**src/rtl/gps_acq_scheduler.sv**
```systemverilog
// GPS C/A acquisition scheduler: walks enabled PRNs x Doppler bins x code
// phases over one captured snapshot, driving a shared correlator engine.
module gps_acq_scheduler #(
  parameter int                 NUM_SAT      = 32,
  parameter int                 CODE_PHASES  = 1023,
  parameter int                 DOPPLER_BINS = 21,
  parameter logic signed [15:0] DOPPLER_MIN  = -16'sd1310,
  parameter logic signed [15:0] DOPPLER_STEP = 16'sd131,
  parameter int                 CORR_W       = 12
) (
  input  logic              clk,
  input  logic              rst,
  input  logic              start,
  input  logic              abort,
  input  logic [NUM_SAT-1:0] sat_mask,
  input  logic [CORR_W-1:0] threshold,
  output logic              busy,
  output logic              done,
  output logic              capture_req,
  input  logic              capture_ack,
  output logic              corr_start,
  output logic [5:0]        corr_sat,
  output logic [9:0]        corr_code_phase,
  output logic [15:0]       corr_doppler_omega,
  input  logic              corr_done,
  input  logic [CORR_W-1:0] corr_value,
  output logic              result_valid,
  output logic [5:0]        result_sat,
  output logic [9:0]        result_code_phase,
  output logic [4:0]        result_doppler_idx,
  output logic [CORR_W-1:0] result_peak,
  output logic              result_detect
);

  typedef enum logic [2:0] {
    S_IDLE, S_CAPTURE, S_SEL_SAT, S_ISSUE,
    S_WAIT, S_UPDATE, S_REPORT, S_DONE
  } state_t;

  state_t r_state, w_next;

  logic [NUM_SAT-1:0] r_mask;
  logic [CORR_W-1:0]  r_thr;
  logic [5:0]         r_idx;
  logic [9:0]         r_phase;
  logic [4:0]         r_bin;
  logic signed [15:0] r_omega;
  logic [CORR_W-1:0]  r_val;
  logic [CORR_W-1:0]  r_peak;
  logic [9:0]         r_pk_phase;
  logic [4:0]         r_pk_bin;

  logic               r_corr_start;
  logic [5:0]         r_corr_sat;
  logic [9:0]         r_corr_phase;
  logic [15:0]        r_corr_omega;
  logic               r_res_valid;
  logic [5:0]         r_res_sat;
  logic [9:0]         r_res_phase;
  logic [4:0]         r_res_bin;
  logic [CORR_W-1:0]  r_res_peak;
  logic               r_res_det;

  logic [NUM_SAT:0]   w_mask_x;
  logic               w_sat_en;
  logic               w_idx_end;
  logic               w_last_phase;
  logic               w_last_bin;

  assign w_mask_x     = {1'b0, r_mask};
  assign w_sat_en     = w_mask_x[r_idx];
  assign w_idx_end    = (r_idx >= 6'(NUM_SAT));
  assign w_last_phase = (r_phase == 10'(CODE_PHASES - 1));
  assign w_last_bin   = (r_bin == 5'(DOPPLER_BINS - 1));

  always_comb begin
    w_next = r_state;
    unique case (r_state)
      S_IDLE:    if (start) w_next = S_CAPTURE;
      S_CAPTURE: begin
        if (r_mask == '0)     w_next = S_DONE;
        else if (capture_ack) w_next = S_SEL_SAT;
      end
      S_SEL_SAT: begin
        if (w_idx_end)     w_next = S_DONE;
        else if (w_sat_en) w_next = S_ISSUE;
      end
      S_ISSUE:   w_next = S_WAIT;
      S_WAIT:    if (corr_done) w_next = S_UPDATE;
      S_UPDATE:  w_next = (w_last_phase && w_last_bin) ? S_REPORT : S_ISSUE;
      S_REPORT:  w_next = S_SEL_SAT;
      S_DONE:    w_next = S_IDLE;
    endcase
    if (abort && r_state != S_IDLE && r_state != S_DONE)
      w_next = S_DONE;
  end

  always_ff @(posedge clk) begin
    if (rst) begin
      r_state      <= S_IDLE;
      r_mask       <= '0;
      r_thr        <= '0;
      r_idx        <= '0;
      r_phase      <= '0;
      r_bin        <= '0;
      r_omega      <= '0;
      r_val        <= '0;
      r_peak       <= '0;
      r_pk_phase   <= '0;
      r_pk_bin     <= '0;
      r_corr_start <= 1'b0;
      r_corr_sat   <= '0;
      r_corr_phase <= '0;
      r_corr_omega <= '0;
      r_res_valid  <= 1'b0;
      r_res_sat    <= '0;
      r_res_phase  <= '0;
      r_res_bin    <= '0;
      r_res_peak   <= '0;
      r_res_det    <= 1'b0;
    end else begin
      r_state      <= w_next;
      r_corr_start <= 1'b0;
      r_res_valid  <= 1'b0;
      case (r_state)
        S_IDLE: if (start) begin
          r_mask <= sat_mask;
          r_thr  <= threshold;
          r_idx  <= '0;
        end
        S_SEL_SAT: begin
          r_phase    <= '0;
          r_bin      <= '0;
          r_omega    <= DOPPLER_MIN;
          r_peak     <= '0;
          r_pk_phase <= '0;
          r_pk_bin   <= '0;
          if (!w_idx_end && !w_sat_en) r_idx <= r_idx + 6'd1;
        end
        S_ISSUE: if (!abort) begin
          r_corr_start <= 1'b1;
          r_corr_sat   <= r_idx + 6'd1;
          r_corr_phase <= r_phase;
          r_corr_omega <= r_omega;
        end
        S_WAIT: if (corr_done) r_val <= corr_value;
        S_UPDATE: begin
          // strict compare keeps the earliest point on ties
          if (r_val > r_peak) begin
            r_peak     <= r_val;
            r_pk_phase <= r_phase;
            r_pk_bin   <= r_bin;
          end
          if (w_last_phase) begin
            r_phase <= '0;
            r_bin   <= r_bin + 5'd1;
            r_omega <= r_omega + DOPPLER_STEP;
          end else begin
            r_phase <= r_phase + 10'd1;
          end
        end
        S_REPORT: begin
          if (!abort) begin
            r_res_valid <= 1'b1;
            r_res_sat   <= r_idx + 6'd1;
            r_res_phase <= r_pk_phase;
            r_res_bin   <= r_pk_bin;
            r_res_peak  <= r_peak;
            r_res_det   <= (r_peak >= r_thr);
          end
          r_idx <= r_idx + 6'd1;
        end
        default: ;
      endcase
    end
  end

  assign busy               = (r_state != S_IDLE) && (r_state != S_DONE);
  assign done               = (r_state == S_DONE);
  assign capture_req        = (r_state == S_CAPTURE) && (r_mask != '0);
  assign corr_start         = r_corr_start;
  assign corr_sat           = r_corr_sat;
  assign corr_code_phase    = r_corr_phase;
  assign corr_doppler_omega = r_corr_omega;
  assign result_valid       = r_res_valid;
  assign result_sat         = r_res_sat;
  assign result_code_phase  = r_res_phase;
  assign result_doppler_idx = r_res_bin;
  assign result_peak        = r_res_peak;
  assign result_detect      = r_res_det;

endmodule
```
**config.mk**
```make
export PLATFORM = asap7
export DESIGN_NAME = gps_acq_scheduler
export DESIGN_NICKNAME = d
export VERILOG_FILES = /design/src/rtl/gps_acq_scheduler.sv
export SDC_FILE = /design/constraint.sdc
export NUM_CORES = 1
export LEC_CHECK = 0
export ABC_AREA = 1
export CAP_MARGIN = 20
export CORE_ASPECT_RATIO = 0.9
export CORE_MARGIN = 0.5
export CORE_UTILIZATION = 65
export CORNER = BC
export DETAILED_ROUTE_END_ITERATION = 7
export DONT_BUFFER_PORTS = 1
export PLACE_DENSITY_LB_ADDON = 0.3
export SYNTH_ARGS = -nofsm -noshare
export SYNTH_HDL_FRONTEND = slang
export SYNTH_SLANG_ARGS = --single-unit
export TNS_END_PERCENT = 20
```
**constraint.sdc**
```tcl
# times in ps, capacitances in fF
create_clock -name clk -period 640 [get_ports clk]
set_input_delay 32 -clock clk [delete_from_list [all_inputs] [get_ports clk]]
set_output_delay 32 -clock clk [all_outputs]
set_load 5 [all_outputs]
```
# Word level (Yosys, flattened, before mapping)
# Cells that the tools add are included.
[word_totals] register_bits=191 in_bits=62 out_inout_bits=71 wordCells=101
[op_classes] add_sub_neg=4 n_lt_le_gt_ge=4 n_eq_ne=18 mux=27 bitwise_logic=3 n_reduce_logical=24
[op_table] op="$pmux 10 s2" n=2
[op_table] op="$logic_not 32->1" n=1
[op_table] op="$pmux 16 s2" n=1
[op_table] op="$reduce_bool 32->1" n=1
[op_table] op="$mux 3" n=8
[op_table] op="$pmux 12 s2" n=1
[op_table] op="$pmux 3 s8" n=1
[op_table] op="$mux 10" n=2
[op_table] op="$pmux 5 s2" n=2
[op_table] op="$pmux 6 s3" n=1
[op_table] op="$add 16x9->16 const B" n=1
[op_table] op="$mux 16" n=1
[op_table] op="$eq 3x3->1 const B" n=4
[op_table] op="$ge 12x12->1" n=1
[op_table] op="$gt 12x12->1" n=1
[op_table] op="$mux 12" n=1
[op_table] op="$mux 6" n=2
[op_table] op="$reduce_and 2->1" n=6
[op_table] op="$add 10x1->10 const B" n=1
[op_table] op="$eq 10x10->1 const B" n=1
[op_table] op="$mux 5" n=2
[op_table] op="$ne 3x3->1 const B" n=3
[op_table] op="$ne 2x2->1 const B" n=4
[op_table] op="$ne 4x4->1 const B" n=2
[op_table] op="other kinds (18)" n=30

# Logic depth before layout (Yosys ltp)
# Gate-level depths: netlist of run 1.
[depth] ltp_word=6 depth_mapped=13 depth_no_buf=11

# Worst setup path after synthesis of run 1
# No wires, ideal clock.
[synth_path] kind="reg2reg" from="register r_state[0]" to="register r_omega[13]" setup_ps=15.1 t_arrival_ps=217.8 t_required_ps=624.9 setup_slack_ps=407.2 stages_incl_launch_ff=11 path_buffers=1 synth_period_minus_slack_ps=232.8 path_cell_list="DFFHQNx1 -> INVx2 -> NAND2x1 -> NOR2x1 -> NOR2x2 -> INVx3 -> NAND2x2 -> BUFx3 -> NOR2x1 -> XOR2x2 -> OA21x2"
[synth_via] elab_chain_cells=3 word_cells_on_any_way=6 cone_classes="eq/ne: 3; mux: 1; reduce/logical: 2"
[synth_rtl] element="start, declared" line_no="40" text="state_t r_state, w_next;"
[synth_rtl] element="start signal, assigned" line_no="122" text="r_state <= w_next;"
[synth_rtl] element="$eq 3x3->1 / $eq 3x2->1 (equally long branches)" line_no="125" text="case (r_state)"
[synth_rtl] element="$ne 2x2->1 (no source line) / $reduce_bool 2->1 (equally long branches)"
[synth_rtl] element="$reduce_and 2->1 (no source line)"
[synth_rtl] element="end signal, assigned" line_no="157" text="r_omega <= r_omega + DOPPLER_STEP;"
[synth_rtl] element="end, declared" line_no="47" text="logic signed [15:0] r_omega;"
# Parallel ways exist; a longest one is shown, timed or not.
# A chain may end at the register's enable or synchronous reset.

# Worst setup path after layout of run 1
[layout_path] from="register r_state[0]" to="register r_res_sat[4], in the netlist result_sat[4]"
[layout_via] elab_chain_cells=2
[layout_rtl] element="$eq 3x3->1" line_no="125"
[layout_rtl] element="$reduce_and 2->1 (no source line)"
[layout_rtl] element="end signal, assigned" line_no="165" text="r_res_sat <= r_idx + 6'd1;"
[layout_rtl] element="end, declared" line_no="58" text="logic [5:0] r_res_sat;"
# No other way between the ends.

==> results of run 1 <==
final cells by class:
cell class,instances,area [um2],share of cell area
Clock buffer,23,5.06,0.0303
Clock inverter,9,1.56,0.00935
Inverter,200,9.17,0.0550
Multi-Input combinational cell,748,79.0,0.473
Sequential cell,191,55.7,0.334
Tap cell,106,3.09,0.0185
Timing Repair Buffer,177,13.3,0.0799
flip-flops by register name, indices dropped and copies added (netlist names):
signal / count
r_mask: 32
corr_doppler_omega: 16
r_omega: 16
r_peak: 12
r_thr: 12
r_val: 12
result_peak: 12
corr_code_phase: 10
r_phase: 10
r_pk_phase: 10
result_code_phase: 10
corr_sat: 6
r_idx: 6
result_sat: 6
r_bin: 5
r_pk_bin: 5
result_doppler_idx: 5
r_state: 3
corr_start: 1
result_detect: 1
result_valid: 1
worst max-delay path: stages (launching register included):
cell,delay (ps)
DFFHQNx1,56
INVx2,15
NOR2x1,22
AND3x1,101
INVx1,127
AO21x1,43
AOI21x1,10
timing repair:
action / CTS / global route
setup buffers: 0 / 0
endpoints found under the hold margin: 111 / 4
hold buffers: 168 / 4
gates resized for setup: 0 / 0
routing by layer:
metal  up-vias  wire length [um]
M7           -                 0
M6           0                 0
M5           0                65
M4         102               283
M3         599              1460
M2        5747              1120
M1        4175                 -
path summary, 6_finish.rpt:
path / start / to
min: sat_mask[14] / r_mask[14]
max: r_state[0] / result_sat[4]
min reg2reg: corr_doppler_omega[10] / corr_doppler_omega[10]
max reg2reg: r_state[0] / result_sat[4]
synthesized netlist by cell type, drive strengths merged:
library cell,n,share of area
INV,200,0.060
DFFHQN,191,0.37
OA21,171,0.11
NAND2,116,0.068
NOR2,86,0.050
BUF,71,0.053
OAI21,71,0.055
AOI21,69,0.053
AND2,49,0.029
OA211,43,0.033
AO21,37,0.022
NAND3,34,0.036
AND3,26,0.017
XOR2,8,0.0084
MAJ,6,0.0052
AOI22,5,0.0048
XNOR2,5,0.0053
AND4,3,0.0020
AO32,3,0.0023
AOI211,3,0.0035
AOI221,3,0.0040
OR4,3,0.0020
AO22,2,0.0017
OR2,2,0.0012
AND5,1,0.00077
NOR3,1,0.0019
OAI22,1,0.00096
metrics by stage:
stage           util  worst slack [ps]  cell area (um2)
2_1_floorplan      -               407              152
3_3_place_gp   0.641               253              147
3_5_place_dp   0.644               246              148
4_1_cts        0.726               237              167
5_1_grt        0.727               210              167
6_report       0.727               231              167
power by group:
group / switching, mW / internal (mW) / total (mW)
combinational: 0.377 / 0.291 / 0.667
sequential: 0.0743 / 0.574 / 0.648
clock: 0.185 / 0.235 / 0.420
kinds of logic (layout without fill, tap and decap cells):
kind of cell               after synthesis  after routing
AOI/OAI and AO/OA                      408            408
and+or+nand+nor                        321            321
buffers and inverters                  271            409
DFF                                    191            191
xor gates and xnor gates                13             13
adders and majority gates                6              6
==> run metrics, run 1 <==
Final Power=1.74 mW; Cell Pwr Density=10,400 nW/um2; Tmin final=409 ps; gr ovfl total=0; Max Cap Viol=0; DRC=0; Vias=10.6k; largest family of logic cells by synthesized area=compound AO/OA/AOI/OAI gates; CTS tree=done; largest net degree at the start of global routing=84; Yosys reg bits=191; mapped cell area=152 um2; cell total after placement=1,250; GP Congestion=0.559; via/cell ratio=7.31; Max rail drop VDD=4.72 mV; status=finished clean; Leakage=111 nW; final instance count without filler cells=1,454; Setup TNS Final=0 ps; GRT Max-Usage Layer=M2; Routed Antenna Nets=0; Syn Nets=1,272; XOR/XNOR Fraction of Synth Area=0.0137; die outline height=15.5 um; compound-gate portion of the synthesized area=0.294; Simple-Gate Fraction of Synth Area=0.207; share of layout cells above drive strength 1=0.386; final hold vios=0; R2R cell count=6; initial drt markers=218; Slew headroom=0.244; Critical Path Fanout Max=36; yosys warns=1; most frequent cells in the layout=DFFHQNx1 (191), INVx1 (181), BUFx2 (172); commonest non-fill, non-tap cell in the layout=DFFHQNx1; fin. max-slew vios=0; FF-to-FF setup slack=231 ps; adder-cell share of the synthesized area=0.00518; Crit Path Category=flip-flop to flip-flop; Clk Latency, worst-skew pair=65 ps; wire per inst=2.02 um; Worst Setup End Kind=flip-flop; M4 GRT Util=0.0409; Critical Path AT=458 ps; Synth cell types=42; crit start category=flip-flop; period utilisation layout=0.639; Setup-failing EPs final=0; RSZ-0062 raised after global routing=false; # IOs=133; # diodes=0; clk slew on worst S/H paths=17 ps; CORE AREA=230 um2; Max Root-Sink Buffers=2; Hold WC Path Type=primary input to flip-flop; Nets=1,397; Final Skew=5.78 ps; vias in the first global route=9,798; M3 Track Usage GR=0.273; H-tree depth=4; Avg Inst Size Synth=0.126 um2; worst hold margin=3.85 ps; clk sinks=191; CTS Root Cell=BUFx4; initial core utilization=0.662; FMAX=2450 MHz; hold depth=4; Worst EP required=689 ps; Worst-Margin Slew=242 ps; num rows=53; Die Area=265 um2; M2 usage=0.306; synthesis-to-finish area growth=9.86%; Post-Syn Instances=1,210; Die Width=17.1 um; Routed WL=2.93 mm; HPWL Detailed=1.83 mm; first-pass detailed-route iteration total=4; sequential area share after synthesis=0.367; fill count=1,078; first-pass GRT wire length=4.67 mm; GRT Total Usage=0.132; IO Port Bufs=0; number of CTS-inserted buffers=17
(Power assumes the default switching activity.)
==> run 2: changes to the inputs <==
--- a/config.mk
+++ b/config.mk
@@ -9,7 +9,7 @@
 export CAP_MARGIN = 20
 export CORE_ASPECT_RATIO = 0.9
 export CORE_MARGIN = 0.5
-export CORE_UTILIZATION = 65
+export CORE_UTILIZATION = 64
 export CORNER = BC
 export DETAILED_ROUTE_END_ITERATION = 7
 export DONT_BUFFER_PORTS = 1
==> constraint.sdc (replaced) <==
# times in ps, capacitances in fF
create_clock -name clk -period 410 [get_ports clk]
set_input_delay 20.5 -clock clk [delete_from_list [all_inputs] [get_ports clk]]
set_output_delay 20.5 -clock clk [all_outputs]
set_load 5 [all_outputs]
==> run 2 against run 1 <==
  * Non-clock buffer count is 68 higher
  * Total power up 54%
  * Clock-buffer cell count is 1 higher
  * Sequential share of layout area decreased by 0.76 points
  * Largest power group unchanged
  * Design area up 2.3%
  * Register-to-register slack worse by 130 ps
==> run metrics, run 2 (synthesis results as in run 1) <==
H-tree depth=4; number of CTS-inserted buffers=17; via/cell ratio=7.25; gr ovfl total=0; Crit Path Category=flip-flop to flip-flop; Sw Pwr=0.997 mW; CP cell instances=INVx2 > NAND2x1 > NOR2x1 > NOR2x2 > INVx3 > NAND2x2 > INVx2 > NAND2x1 > NOR2x1 > XOR2x2 > NOR2x1; clk slew on worst S/H paths=16 ps; CP dominant cell by count=NOR2x1; Storage cell area=55.7 um2; final core utilization=0.739; fill count=1,033; Setup Buffers After CTS=0; Max Cap Viol=0; Critical Path Fanout Max=13; synthesis-to-finish area growth=12.4%; fin. max-slew vios=0; Routed WL=3.08 mm; Critical path buffers and inverters=3; delay-heaviest family, CP=simple AND/OR/NAND/NOR gates; Setup-failing EPs final=0; Cell Pwr Density=15,700 nW/um2; crit start category=flip-flop; largest net degree at the start of global routing=78; initial core utilization=0.657; HPWL Detailed=1.89 mm; Routed Antenna Nets=0; Max Root-Sink Buffers=2; Die Area=269 um2; wire per inst=2.03 um; GP Congestion=0.564; initial drt markers=218; max reg flops=32; Largest Register=r_mask; num rows=53; Worst-Margin Slew=305 ps; sequential power share=0.374; Max rail drop VDD=6.22 mV; Final Skew=6.59 ps; share of layout cells above drive strength 1=0.416; combinational power share=0.398; Worst EP required=464 ps; GRT Total Usage=0.141; clk sinks=191; period utilisation layout=0.744; Critical Path AT=359 ps; Hold WC Path Type=primary input to flip-flop; slowest stage delay, CP=56 ps; CORE AREA=231 um2; # diodes=0; CTS Root Cell=BUFx4; vias in the first global route=10.3k; slowest CP cell=DFFHQNx1; CTS tree=done; DRC=0; multi-input logic area=79.0 um2; first-pass detailed-route iteration total=6; FMAX=3280 MHz; Worst Setup End Kind=flip-flop; Tmin final=305 ps; status=finished clean; commonest non-fill, non-tap cell in the layout=BUFx2; Slew headroom=0.0482; Clk Latency, worst-skew pair=65 ps; Leakage=114 nW; switch share=0.373; first-pass GRT wire length=4.99 mm; Vias=11.0k; # IOs=133; Internal=1.68 mW; Nets=1,465; most frequent cells in the layout=BUFx2 (232), DFFHQNx1 (191), INVx1 (181); RSZ-0062 raised after global routing=false; clock network power share=0.228; Setup TNS Final=0 ps; Die Width=17.2 um; final hold vios=0; IO Port Bufs=0; die outline height=15.6 um
## run 2: changes by cell type in the layout (fill, tap and decap cells not counted), sizes merged
cell and delta:
BUF +69, CKINVDC -2
## run 2: routing by layer
| metal | vias to the layer above | GRT usage | wire, um | part of all wire |
|---|---|---|---|---|
| M4 | 128 | 0.0348 | 282 | 0.091 |
| M7 | - | 0 | 0 | 0 |
| M2 | 5911 | 0.323 | 1150 | 0.37 |
| M1 | 4310 | - | - | - |
| M5 | 2 | 0.0320 | 95 | 0.031 |
| M6 | 0 | 0 | 0 | 0 |
| M3 | 678 | 0.292 | 1560 | 0.50 |
## run 2: path summary, 6_finish.rpt
path	endpoint	slack, ps	cells after the start	startpoint
worst max-delay path	r_bin[4]	105	11	r_state[0]
worst min-delay path	r_mask[18]	4	5	sat_mask[18]
worst max register to register	r_bin[4]	105	11	r_state[0]
worst min register to register	result_sat[1]	37	1	result_sat[1]
## run 2: what timing repair did
item | CTS | global route
gates resized for setup | 0 | 0
endpoints found under the hold margin | 114 | 6
hold buffers | 224 | 6
## run 2: cell type report
class,count,area share
clock inverters,7,0.00589
repair buffers,245,0.107
inverters,200,0.0537
well taps,106,0.0181
multi-input cells,748,0.462
flip-flops and latches,191,0.326
clock buffers,24,0.0272
## run 2: worst register-to-register path, stage delays in order (launching register included)
cell	delay, ps
DFFHQNx1	56
INVx2	15
NAND2x1	18
NOR2x1	37
NOR2x2	25
INVx3	17
NAND2x2	30
INVx2	28
NAND2x1	22
NOR2x1	15
XOR2x2	24
NOR2x1	7
## run 2: power by group through the flow
stage | Clock, mW | Sequential (mW) | Combinational (mW)
final | 0.610 | 1.00 | 1.06
after global routing | 0.630 | 1.01 | 1.10
after CTS | 0.609 | 1.00 | 1.04
after detailed placement | 0 | 1.02 | 0.936
after global placement | 0 | 1.02 | 0.928
after floorplan | 0 | 1.01 | 0.955
## run 2: metrics by stage
step	instances	hold WS [ps]	cell area (um2)	setup WS, ps	power (mW)
after floorplan	1210	26.1	152	177	1.96
after global placement	1260	21.6	148	116	1.95
after detailed placement	1260	24.5	148	110	1.96
after CTS	1515	0.244	170	113	2.65
after global routing	1521	0.142	171	96.0	2.74
final	1521	3.53	171	105	2.68
==> run 3: changes to the inputs <==
--- a/config.mk
+++ b/config.mk
@@ -9,7 +9,7 @@
 export CAP_MARGIN = 20
 export CORE_ASPECT_RATIO = 0.9
 export CORE_MARGIN = 0.5
-export CORE_UTILIZATION = 64
+export CORE_UTILIZATION = 58
 export CORNER = BC
 export DETAILED_ROUTE_END_ITERATION = 7
 export DONT_BUFFER_PORTS = 1
==> constraint.sdc (replaced) <==
# times in ps, capacitances in fF
create_clock -name clk -period 245 [get_ports clk]
set_input_delay 12.25 -clock clk [delete_from_list [all_inputs] [get_ports clk]]
set_output_delay 12.25 -clock clk [all_outputs]
set_load 5 [all_outputs]
==> run 3 against run 2 <==
  * Clock-buffer cell count decreased by 4
  * Core utilization fell by 4.8 points
  * Clock power increased by 66%
  * Global-route usage is 1.0 points lower
  * Worst setup slack worse by 99 ps
  * Clock skew down 0.16 ps
  * Final cell count is 5.0% higher
  * Sequential power is 67% higher
==> run metrics, run 3 (synthesis results as in run 1) <==
DRC=0; GRT Total Usage=0.131; max reg flops=32; CORE AREA=257 um2; Clk Latency, worst-skew pair=67 ps; final instance count without filler cells=1,597; first-pass GRT wire length=4.98 mm; gr ovfl total=0; H-tree depth=4; Worst EP required=294 ps; clk slew on worst S/H paths=18 ps; Worst Setup End Kind=flip-flop; initial drt markers=266; clock network power share=0.223; Routed Antenna Nets=0; fin. max-slew vios=0; period utilisation layout=0.976; synthesis-to-finish area growth=16.9%; worst setup margin=5.87 ps; CTS Root Cell=BUFx4; Critical Path AT=289 ps; RSZ-0062 raised after global routing=true; FF-to-FF setup slack=6 ps; Internal=2.81 mW; Crit Path Category=flip-flop to flip-flop; final hold vios=0; slowest stage delay, CP=51 ps; origin of the worst setup path=r_state[1]; Hold EP=r_mask[5]; Critical path buffers and inverters=4; wire per inst=1.96 um; Cell Pwr Density=25,500 nW/um2; Worst-Margin Slew=120 ps; first-pass detailed-route iteration total=4; final core utilization=0.691; Slew headroom=0.624; IO Port Bufs=0; CTS tree=done; pre-CTS setup slack=0.0464 ps; Leakage=120 nW; crit start category=flip-flop; vias in the first global route=10.4k; Hold WC Path Type=primary input to flip-flop; switch share=0.380; die outline height=16.4 um; worst hold margin=1.36 ps; num rows=56; Max rail drop VDD=7.89 mV; Hold Path Origin=sat_mask[5]; Final Skew=6.42 ps; R2R cell count=10; largest net degree at the start of global routing=53; sequential power share=0.368; slowest CP cell=DFFHQNx2; most frequent cells in the layout=BUFx2 (272), DFFHQNx1 (188), INVx1 (181); Largest Register=r_mask; Placed Area=151 um2; share of layout cells above drive strength 1=0.445; via/cell ratio=6.94; HPWL Detailed=1.96 mm; Tmin final=239 ps; delay-heaviest family, CP=simple AND/OR/NAND/NOR gates; Reg-to-Reg Start=r_state[1]; RR Endpoint=r_omega[14]; clk sinks=191; GP Congestion=0.563; FMAX=4180 MHz; Setup-failing EPs final=0; Max Root-Sink Buffers=2; final non-filler cell area=178 um2; Critical Path Fanout Max=13; # diodes=0; Die Width=18.1 um; Sw Pwr=1.72 mW; number of CTS-inserted buffers=17; CP cell instances=INVx2 > AND3x4 > NOR2x2 > INVx3 > NAND2x2 > INVx2 > BUFx3 > AND3x1 > NOR2x1 > AOI21x1; CP dominant cell by count=INVx2; commonest non-fill, non-tap cell in the layout=BUFx2; Max Cap Viol=0; initial core utilization=0.591; Vias=11.1k; Routed WL=3.13 mm; cell total after placement=1,289; status=finished clean; Die Area=295 um2; # IOs=133; Nets=1,534; combinational power share=0.409; hold depth=5
-- run 3: cell count changes in the layout (fill, tap and decap cells not counted), moves of 2 or more --
cell          change
BUFx12            -2
BUFx2            +40
BUFx3            +16
BUFx6f           +11
CKINVDCx5p33      +2
DFFHQNx1          -3
DFFHQNx2          +3
-- run 3: area by class of cell --
type                            instances  area (um2)
Clock buffer                           20        3.99
Clock inverter                         12        1.98
Fill cell                            1201        79.6
Inverter                              200        9.17
Multi-Input combinational cell        748        79.0
Sequential cell                       191        55.7
Tap cell                              112        3.27
Timing Repair Buffer                  314        24.5
-- run 3: per-layer routing --
metal,GRT usage,vias to the layer above,wire length (um),share of wire
M4,0.0280,96,272,0.087
M1,-,4449,-,-
M3,0.272,641,1560,0.50
M2,0.304,5903,1210,0.39
M5,0.0307,0,88,0.028
M7,0,-,0,0
M6,0,0,0,0
-- run 3: worst reg2reg max path, stage by stage (launching register included) --
cell and delay, ps:
DFFHQNx2 51, INVx2 14, AND3x4 28, NOR2x2 18
INVx3 18, NAND2x2 23, INVx2 12, BUFx3 22
AND3x1 22, NOR2x1 9, AOI21x1 9
-- run 3: what timing repair did --
action | in CTS | in global routing
endpoints found under the setup margin | 1 | 18
hold buffers | 265 | 6
pin swaps | 0 | 1
setup buffers | 0 | 4
gates resized for setup | 1 | 2
hold endpoints to repair | 116 | 23
-- run 3: metrics by stage --
stage               power [mW]  setup TNS (ps)
floorplan                 3.28               0
global placement          3.33               0
detailed placement        3.34               0
CTS                       4.48               0
global route              4.65          -0.969
finish                    4.53               0
-- run 3: power by group through the flow --
stage               logic (mW)  clock network [mW]  registers, mW
floorplan                 1.60                   0           1.68
global placement          1.63                   0           1.71
detailed placement        1.64                   0           1.71
CTS                       1.80                1.01           1.67
global route              1.93                1.05           1.67
finish                    1.86                1.01           1.67
-- run 3: worst max-delay path by stage --
stage / slack (ps) / to / cells past startpoint
6_report: 6 / r_omega[14] / 10
5_1_grt: -1 / r_omega[14] / 10
4_1_cts: 0.4 / r_mask[20] / 5
3_5_place_dp: 0.05 / r_idx[5] / 11
3_3_place_gp: 3 / r_idx[2] / 11
2_1_floorplan: 12 / r_omega[13] / 10
